$ cat src/rtl/mul_hilo_capture.sv
// mul_hilo_capture: sequencer for an external multi-cycle multiplier with HI/LO
// result registers.
//
// A start request latches the operands, pulses mul_clr and waits for the
// multiplier to settle. It then captures the 64-bit product into HI/LO and
// pulses done.
//
// Ports:
//   clk, clr        clock and synchronous active-high reset
//   start           begin a multiply; ignored while busy
//   a_in, b_in      operands from the register file
//   product_in      product from the multiplier, sampled only on the capture edge
//   a_out, b_out    operands held stable to the multiplier
//   mul_clr         one-cycle pulse that clears the multiplier accumulator
//   busy, done      status flag and one-cycle completion pulse
//   bus_in, hi_wr,
//   lo_wr           direct HI/LO writes; dropped on the capture edge
//   hi_out, lo_out  HI/LO contents
//   ovf             product does not fit in 32 signed bits
//                   (present only when MUL_OVF_FLAG_EN is defined)
//
// Optional feature macro: MUL_OVF_FLAG_EN

module mul_hilo_capture #(
    parameter int unsigned LATENCY = 16
) (
    input  logic        clk,
    input  logic        clr,
    input  logic        start,
    input  logic [31:0] a_in,
    input  logic [31:0] b_in,
    input  logic [63:0] product_in,
    output logic [31:0] a_out,
    output logic [31:0] b_out,
    output logic        mul_clr,
    output logic        busy,
    output logic        done,
    input  logic [31:0] bus_in,
    input  logic        hi_wr,
    input  logic        lo_wr,
    output logic [31:0] hi_out,
    output logic [31:0] lo_out
`ifdef MUL_OVF_FLAG_EN
    ,
    output logic        ovf
`endif
);

    localparam int unsigned CNT_W = 8;

    typedef enum logic [1:0] {
        IDLE    = 2'd0,
        RUN     = 2'd1,
        CAPTURE = 2'd2,
        DONE    = 2'd3
    } state_t;

    state_t             state;
    logic [CNT_W-1:0]   cnt;

    // Sequencer, operand/result registers and status outputs.
    always_ff @(posedge clk) begin
        if (clr) begin
            state   <= IDLE;
            cnt     <= '0;
            a_out   <= '0;
            b_out   <= '0;
            hi_out  <= '0;
            lo_out  <= '0;
            mul_clr <= 1'b0;
            busy    <= 1'b0;
            done    <= 1'b0;
`ifdef MUL_OVF_FLAG_EN
            ovf     <= 1'b0;
`endif
        end else begin
            mul_clr <= 1'b0;
            done    <= 1'b0;

            // Direct writes lose to the product capture.
            if (hi_wr && (state != CAPTURE)) hi_out <= bus_in;
            if (lo_wr && (state != CAPTURE)) lo_out <= bus_in;

            case (state)
                IDLE, DONE: begin
                    if (start) begin
                        a_out   <= a_in;
                        b_out   <= b_in;
                        mul_clr <= 1'b1;
                        cnt     <= CNT_W'(LATENCY - 1);
                        busy    <= 1'b1;
                        state   <= RUN;
                    end else begin
                        state   <= IDLE;
                    end
                end

                RUN: begin
                    // The cycle in which mul_clr is high is the clear cycle.
                    // The LATENCY count starts after it.
                    if (!mul_clr) begin
                        if (cnt == '0) begin
                            state <= CAPTURE;
                        end else begin
                            cnt   <= cnt - CNT_W'(1);
                        end
                    end
                end

                CAPTURE: begin
                    hi_out <= product_in[63:32];
                    lo_out <= product_in[31:0];
`ifdef MUL_OVF_FLAG_EN
                    ovf    <= (product_in[63:32] != {32{product_in[31]}});
`endif
                    done   <= 1'b1;
                    busy   <= 1'b0;
                    state  <= DONE;
                end

                default: begin
                    busy  <= 1'b0;
                    state <= IDLE;
                end
            endcase
        end
    end

endmodule

$ cat config.mk
export PLATFORM = asap7
export DESIGN_NAME = mul_hilo_capture
export DESIGN_NICKNAME = d
export VERILOG_FILES = /design/src/rtl/mul_hilo_capture.sv
export SDC_FILE = /design/constraint.sdc
export NUM_CORES = 1
export LEC_CHECK = 0
export BUFFER_PORTS_ARGS = -buffer_cell BUFx2_ASAP7_75t_R
export CELL_PAD_IN_SITES_DETAIL_PLACEMENT = 1
export CELL_PAD_IN_SITES_GLOBAL_PLACEMENT = 2
export CORE_MARGIN = 1.5
export CORE_UTILIZATION = 30
export CORNER = BC
export DETAILED_ROUTE_END_ITERATION = 10
export PLACE_DENSITY = 0.87
export SYNTH_ARGS = -nofsm -noshare
export SYNTH_HDL_FRONTEND = slang
export SYNTH_SLANG_ARGS = --single-unit
export TNS_END_PERCENT = 50
$ cat constraint.sdc
# times in ps, capacitances in fF
create_clock -name clk -period 230 [get_ports clk]
set_input_delay 57.5 -clock clk [delete_from_list [all_inputs] [get_ports clk]]
set_output_delay 57.5 -clock clk [all_outputs]
set_load 0.5 [all_outputs]
# Word level (Yosys, flattened, before mapping)
# Cells that the tools add are included.
# totals
output_inout_bits,131
register_bits,141
elab_cells,49
# classes
n_eq_ne,8
bitwise,1
n_mux,16
reduce_logical,14
n_addsub,1
# op_table
operator,n
two-way mux 32 bit,4
two-way mux 8 bit,3
case mux 8 bit (2 select lines),1
!= test 2 bit (second input constant),5
zero test 8 bit,1
nonzero test 2 bit,4
subtractor 8 x 1 -> 8 bit (second input constant),1
case mux 2 bit (3 select lines),1
AND reduction 2 bit,3
== test 2 bit (second input constant),2
two-way mux 1 bit,4
two-way mux 2 bit,2
AND reduction 4 bit,1
OR reduction 2 bit,2
== test 2 x 1 -> 1 bit (second input constant),1
logical AND 1 bit,2
zero test 2 bit,1
case mux 1 bit (2 select lines),1
NOT 1 bit,1

# Depth between registers and ports, before layout
# Gate-level depths: netlist (run 1).
# depth
ltp_word,4
ltp_mapped,7
ltp_nobuf,5

# Worst setup path after synthesis (run 1)
# OpenSTA, ideal clock, no wires.
# synth_path
path_type,input -> register
from,in clr
to,reg b_out[12]
slack_ps,42.5
n_path_buf,3
arrival_time_ps,177.4
path_stages,5
setup_time_ps,10.1
cell_sequence,BUFx2 > INVx1 > BUFx2 > BUFx2 > OA211x2
# synth_rtl
item,line,rtl
"start, declared",28,"input logic clr,"
"end signal, assigned",88,b_out <= b_in;
"end, declared",34,"output logic [31:0] b_out,"
# No word-level cell between the ends.

# Worst setup path after layout (run 1)
# layout_path
from,reg state[0]
to,reg a_out[9]
# layout_between
elab_chain_cells,3
word_cells_on_any_way,4
cone_classes,eq/ne (1); reduce/logical (3)
# layout_lines
item,line,rtl
"start, declared",58,state_t state;
"start signal, assigned",64,state <= IDLE;
"start signal, assigned",92,state <= RUN;
"start signal, assigned",94,state <= IDLE;
== test 2 bit / zero test 2 bit (equally long branches),84,case (state)
OR reduction 2 bit *,84,
AND reduction 2 bit (no source line) *,n/a,
"end signal, assigned",87,a_out <= a_in;
"end, declared",33,"output logic [31:0] a_out,"
# Mark *: on every way between the ends. The rest lies on a longest branch, timed or not.
# A chain may end at the register's enable or synchronous reset.

==> results of run 1 <==
## Yosys cell counts
library cell / count / area (um2)
NAND3x1: 1 / 0.160
NAND2x1: 70 / 6.12
AND5x2: 1 / 0.292
OR3x1: 4 / 0.350
BUFx3: 4 / 0.350
AO32x1: 2 / 0.233
OAI21x1: 1 / 0.117
AO21x1: 69 / 6.04
OA211x2: 195 / 22.7
AND3x4: 1 / 0.204
OR4x1: 2 / 0.204
AND3x1: 4 / 0.350
OA21x2: 2 / 0.204
INVx1: 202 / 8.84
AOI21x1: 4 / 0.467
OR3x2: 1 / 0.102
AOI211x1: 1 / 0.175
AND4x1: 2 / 0.204
OR2x2: 1 / 0.0875
AND2x2: 3 / 0.262
DFFHQNx1: 141 / 41.1
AOI221x1: 1 / 0.204
AOI22x1: 1 / 0.146
BUFx2: 61 / 4.45
NOR2x1: 3 / 0.262
XNOR2x2: 1 / 0.160
## registers in the layout, indices dropped and copies added (netlist names)
name	cells
b_out	32
mul_clr	1
hi_out	32
busy	1
cnt	8
a_out	32
done	1
state	2
lo_out	32
## worst max-delay path, stage by stage (launching register included)
cell      delay, ps
DFFHQNx1         57
XNOR2x2          33
NAND2x1          18
BUFx6f           25
OA211x2          32
## logic make-up (layout without fill, tap and decap cells)
family / Yosys count / after routing / share of synthesized area
simple gates: 93 / 93 / 0.0917
xor+xnor: 1 / 1 / 0.00171
buf+inv: 267 / 546 / 0.145
compound gates: 276 / 276 / 0.323
flops: 141 / 141 / 0.438
## where the power goes
part / internal (mW) / switching (mW) / total, mW
clock network: 0.681 / 0.419 / 1.10
registers: 1.10 / 0.0577 / 1.16
logic: 0.454 / 0.352 / 0.807
total: 2.24 / 0.829 / 3.07
## per-layer routing
metal,vias up,share of wire,track usage
M7,-,0,0
M2,4067,0.40,0.165
M1,3111,-,-
M4,158,0.14,0.0537
M3,509,0.39,0.121
M5,2,0.068,0.0343
M6,0,0,0
## stage by stage
step / setup slack (ps) / power [mW] / instances / instance area (um2) / hold slack [ps]
finish: 26.9 / 3.07 / 1187 / 123 / 12.8
global route: 24.4 / 3.16 / 1187 / 123 / 8.91
CTS: 37.0 / 3.10 / 1187 / 123 / 10.4
detailed placement: 35.4 / 2.00 / 1155 / 116 / 38.2
global placement: 38.2 / 2.00 / 1155 / 116 / 38.4
floorplan: 42.5 / 1.76 / 778 / 93.8 / 35.9
## worst paths after layout
kind                                             from               endpoint  cells past startpoint
worst min-delay path                              clr  state[1]$_SDFFE_PP0P_                      2
worst min register to register    cnt[7]$_SDFFE_PP0P_    cnt[7]$_SDFFE_PP0P_                      1
worst max-delay path            state[0]$_SDFFE_PP0P_  a_out[9]$_SDFFE_PP0P_                      4
worst max register to register  state[0]$_SDFFE_PP0P_  a_out[9]$_SDFFE_PP0P_                      4
## cell type report
| type | instances | share of cell area |
|---|---|---|
| tap | 130 | 0.0309 |
| inverter | 202 | 0.0722 |
| multi-input combinational | 370 | 0.319 |
| sequential | 141 | 0.335 |
| timing repair buffer | 312 | 0.192 |
| clock buffer | 24 | 0.0435 |
| clock inverter | 8 | 0.00607 |
==> summary.md, run 1 <==
* **final standard cell utilization of the core** 0.395
* **worst clock skew on the final layout** 3.33 ps
* **Post-Route Setup TNS** 0 ps
* **critical path class** reg -> reg
* **flip-flop and latch count after synthesis** 141
* **number of buffers created by CTS** 17
* **power per standard cell area** 25000 nW/um2
* **routed length on M4** 393 um
* **timing-limited maximum frequency** 4920 MHz
* **average detailed-routed wire length per instance** 2.31 um
* **critical path capture point type** flip-flop
* **DR vias** 7847
* **HPWL after detailed placement** 2050 um
* **count of fill cells added during filler insertion** 2002
* **period utilization** 0.883
* **number of port buffers** 295
* **Antenna Nets Post-Route** 0
* **Synth warnings** 1
* **number of global-route vias before repair** 7399
* **R2R Setup Slk** 27 ps
* **total routed wirelength** 2750 um
* **Worst setup SP type** flip-flop
* **final critical path time including I/O delays and setup** 203 ps
* **number of buffers inserted by hold repair at cts** 0
* **unrepaired setup endpoints after global routing** false
* **M2 routed wirelength after detailed routing** 1100 um
* **gpl congestion** 0.558
* **first drt pass iteration count** 4
* **worst vdd rail ir drop** 6.08 mV
* **pin slew with the least headroom to its limit** 122 ps
* **largest fanout on the critical path** 57
* **post-route DRC violation count** 0
* **Worst-path clk slew** 12 ps
* **count of inserted antenna diode cells** 0
* **part of the Yosys area used for sequential elements** 0.438
* **number of top-level pins** 296
* **maximum number of buffers from clock root to sink** 2
* **count of standard-cell rows** 65
* **data arrival time of the critical path** 256 ps
* **post-synthesis area per instance** 0.121 um2
* **outcome** finished, final reports clean
* **maximum capacitance violations** 0
* **TritonCTS clock tree** built
* **vias per inst** 6.61
* **DR iter-0 viols** 144
* **path category of the worst min-delay check** in -> reg
* **Area Growth Syn to Fin** 30.6%
* **number of setup violations in the final report** 0
* **maximum number of pins on one net before global-route repair** 66
* **initial core utilization** 0.303
* **worst skew pair latency** 62 ps
* **static power due to leakage** 72.3 nW
* **data required time at the worst endpoint** 283 ps
* **Die Footprint** 428 um2
* **number of pins exceeding their max-slew limit in the final report** 0
* **overflow left after global routing** 0
* **die span in x** 20.7 um
* **number of gates given a new drive strength after cts** 0
* **total nets after synthesis** 943
* **most frequent cells in the layout** 296 x BUFx2, 201 x INVx1, 195 x OA211x2
* **first-pass GRT wire length** 4100 um
* **GRT Resource Usage Total** 0.0750
* **total area of multi-input combinational cells** 39.1 um2
* **post-CTS setup buffer count** 0
* **final net count** 1209
* **library cells used by synthesis** 26
* **post-synthesis instance area** 93.8 um2
* **worst max-slew margin expressed relative to the limit** 0.620
* **most common library cell in the layout ignoring fill and taps** BUFx2
* **clock sink count** 141
* **Die Height** 20.7 um
* **register cell area after layout** 41.1 um2
* **Hold Vio Cnt, Final** 0
* **buffer cell driving the clock tree root** BUFx4
* **level count of the clock H-tree** 4
* **share of layout cells above drive strength 1** 0.521
* **Cells after Synth** 778
* **WL M3** 1070 um
* **core area** 310 um2
Power figures use the tool's default switching activity.
==> run 2, diff against run 1 <==
--- a/config.mk
+++ b/config.mk
@@ -7,2 +7,3 @@
 export LEC_CHECK = 0
+export ABC_CLOCK_PERIOD_IN_PS = 230
 export BUFFER_PORTS_ARGS = -buffer_cell BUFx2_ASAP7_75t_R
@@ -15,2 +16,3 @@
 export PLACE_DENSITY = 0.87
+export RECOVER_POWER = 50
 export SYNTH_ARGS = -nofsm -noshare
--- a/constraint.sdc
+++ b/constraint.sdc
@@ -4,2 +4,2 @@
 set_output_delay 57.5 -clock clk [all_outputs]
-set_load 0.5 [all_outputs]
+set_load 2 [all_outputs]
==> run 2 against run 1 <==
Against the previous run:
- register-to-register slack barely moved
- combinational power rose by 6.4%
- clock power about the same
- critical path depth unchanged
- first-iteration DRC count up 17%
- die area did not move
- critical endpoint unchanged
- utilization fell by 0.13 points
- via count up 0.27%
- worst setup slack got worse by 0.27 ps
- sequential share of layout area up 0.11 points
- flip-flop and latch count unchanged
==> summary.md, run 2 (synthesis gave the netlist of run 1 again) <==
* **worst hold-check slack** 12.7 ps, was 12.8 ps
* **critical path class** reg -> reg, unchanged
* **maximum capacitance violations** 0, unchanged
* **outcome** finished, final reports clean, unchanged
* **period utilization** 0.884, was 0.883
* **final standard cell utilization of the core** 0.394, was 0.395
* **Worst-path clk slew** 12 ps, about the same
* **non-filler instance count after layout** 1187, unchanged
* **hold path depth** 2, unchanged
* **number of setup violations in the final report** 0, unchanged
* **number of port buffers** 295, unchanged
* **number of buffers inserted by hold repair at cts** 0, unchanged
* **Hold Vio Cnt, Final** 0, unchanged
* **gpl congestion** 0.558, unchanged
* **number of cells in the design after placement** 1155, unchanged
* **maximum number of pins on one net before global-route repair** 66, unchanged
* **Die Footprint** 428 um2, unchanged
* **post-CTS setup buffer count** 0, unchanged
* **number of top-level pins** 296, unchanged
* **Worst setup SP type** flip-flop, unchanged
* **share of layout cells above drive strength 1** 0.519, was 0.521
* **power per standard cell area** 25500 nW/um2, was 25000 nW/um2
* **static power due to leakage** 71.9 nW, was 72.3 nW
* **Die Height** 20.7 um, unchanged
* **post-route DRC violation count** 0, unchanged
* **first-pass GRT wire length** 4100 um, unchanged
* **number of buffers created by CTS** 17, unchanged
* **final critical path time including I/O delays and setup** 203 ps, about the same
* **buffers and inverters on the worst path** 1, unchanged
* **worst max-slew margin expressed relative to the limit** 0.607, was 0.620
* **total routed wirelength** 2750 um, about the same
* **number of global-route vias before repair** 7399, unchanged
* **M2 routed wirelength after detailed routing** 1100 um, unchanged
* **number of pins exceeding their max-slew limit in the final report** 0, unchanged
* **WL M3** 1080 um, was 1070 um
* **clock sink count** 141, unchanged
* **data arrival time of the critical path** 257 ps, was 256 ps
* **HPWL after detailed placement** 2050 um, unchanged
* **maximum single-stage delay on the critical path** 57 ps, about the same
* **path category of the worst min-delay check** in -> reg, unchanged
* **first drt pass iteration count** 4, unchanged
* **count of inserted antenna diode cells** 0, unchanged
* **Antenna Nets Post-Route** 0, unchanged
* **largest fanout on the critical path** 57, unchanged
* **timing-limited maximum frequency** 4920 MHz, about the same
* **most common library cell in the layout ignoring fill and taps** BUFx2, unchanged
* **data required time at the worst endpoint** 283 ps, about the same
* **critical path capture point type** flip-flop, unchanged
* **worst clock skew on the final layout** 3.35 ps, was 3.33 ps
* **die span in x** 20.7 um, unchanged
* **Cell Chain, Critical Path** XNOR2x2 > NAND2x1 > BUFx6f > OA211x2, unchanged
* **TritonCTS clock tree** built, unchanged
* **core area** 310 um2, unchanged
* **unrepaired setup endpoints after global routing** false, unchanged
* **GRT Resource Usage Total** 0.0750, unchanged
* **Area Growth Syn to Fin** 30.2%, was 30.6%
* **count of standard-cell rows** 65, unchanged
* **maximum number of buffers from clock root to sink** 2, unchanged
* **final net count** 1209, unchanged
* **average detailed-routed wire length per instance** 2.32 um, was 2.31 um
* **buffer cell driving the clock tree root** BUFx4, unchanged
* **level count of the clock H-tree** 4, unchanged
* **DR iter-0 viols** 168, was 144
* **instance count on the critical path** 4, unchanged
* **most frequent cells in the layout** 299 x BUFx2, 201 x INVx1, 195 x OA211x2, was 296 x BUFx2, 201 x INVx1, 195 x OA211x2
* **Post-Route Setup TNS** 0 ps, unchanged
* **CP top delay family** flip-flops, unchanged
* **vias per inst** 6.63, was 6.61
* **initial core utilization** 0.303, unchanged
* **routed length on M4** 391 um, was 393 um
* **worst vdd rail ir drop** 6.07 mV, was 6.08 mV
* **worst skew pair latency** 62 ps, about the same
* **number of gates given a new drive strength after cts** 0, unchanged
* **overflow left after global routing** 0, unchanged
* **pin slew with the least headroom to its limit** 126 ps, was 122 ps
* **library cell contributing the largest single delay on the critical path** DFFHQNx1, unchanged
* **cell count of the worst reg-to-reg path** 4, unchanged
* **DR vias** 7868, was 7847
## run 2: cell types whose count changed in the layout (fill, tap and decap cells not counted)
cell    delta
BUFx6f     -1
AND3x4     -1
BUFx2      +3
AND5x2     -1
AND5x1     +1
AND3x1     +1
BUFx3      -2
## run 2: layout make-up
type                    count  area, um2
clock buffers              24       5.34
fillers                  2006        188
flip-flops and latches    141       41.1
clock inverters             8      0.744
inverters                 202       8.85
repair buffers            312       23.5
multi-input cells         370       38.9
well taps                 130       3.79
## run 2: final timing paths
check,startpoint,to,slack (ps)
worst max-delay path,state[0]$_SDFFE_PP0P_,a_out[9]$_SDFFE_PP0P_,27
worst min-delay path,clr,state[1]$_SDFFE_PP0P_,13
worst min register to register,cnt[7]$_SDFFE_PP0P_,cnt[7]$_SDFFE_PP0P_,36
worst max register to register,state[0]$_SDFFE_PP0P_,a_out[9]$_SDFFE_PP0P_,27
## run 2: metal layers
metal	part of all wire	vias up	GRT usage
M4	0.14	160	0.0537
M5	0.068	2	0.0343
M1	-	3111	-
M3	0.39	494	0.121
M2	0.40	4101	0.165
M7	0	-	0
M6	0	0	0
## run 2: worst reg2reg max path, stage by stage (launching register included)
cell	delay, ps
DFFHQNx1	57
XNOR2x2	34
NAND2x1	18
BUFx6f	25
OA211x2	61
## run 2: report_power, final
part | total (mW) | leakage (nW) | switching (mW) | internal, mW
clock network | 1.10 | 5.74 | 0.418 | 0.681
logic | 0.859 | 43.4 | 0.409 | 0.451
registers | 1.16 | 22.8 | 0.0566 | 1.10
total | 3.12 | 71.9 | 0.884 | 2.24
## run 2: through the flow
step	worst slack [ps]	power, mW	area, um2
finish	26.6	3.12	122
global route	22.0	3.22	122
CTS	34.5	3.16	123
detailed placement	35.4	2.06	116
global placement	38.2	2.06	116
floorplan	42.5	1.82	93.8
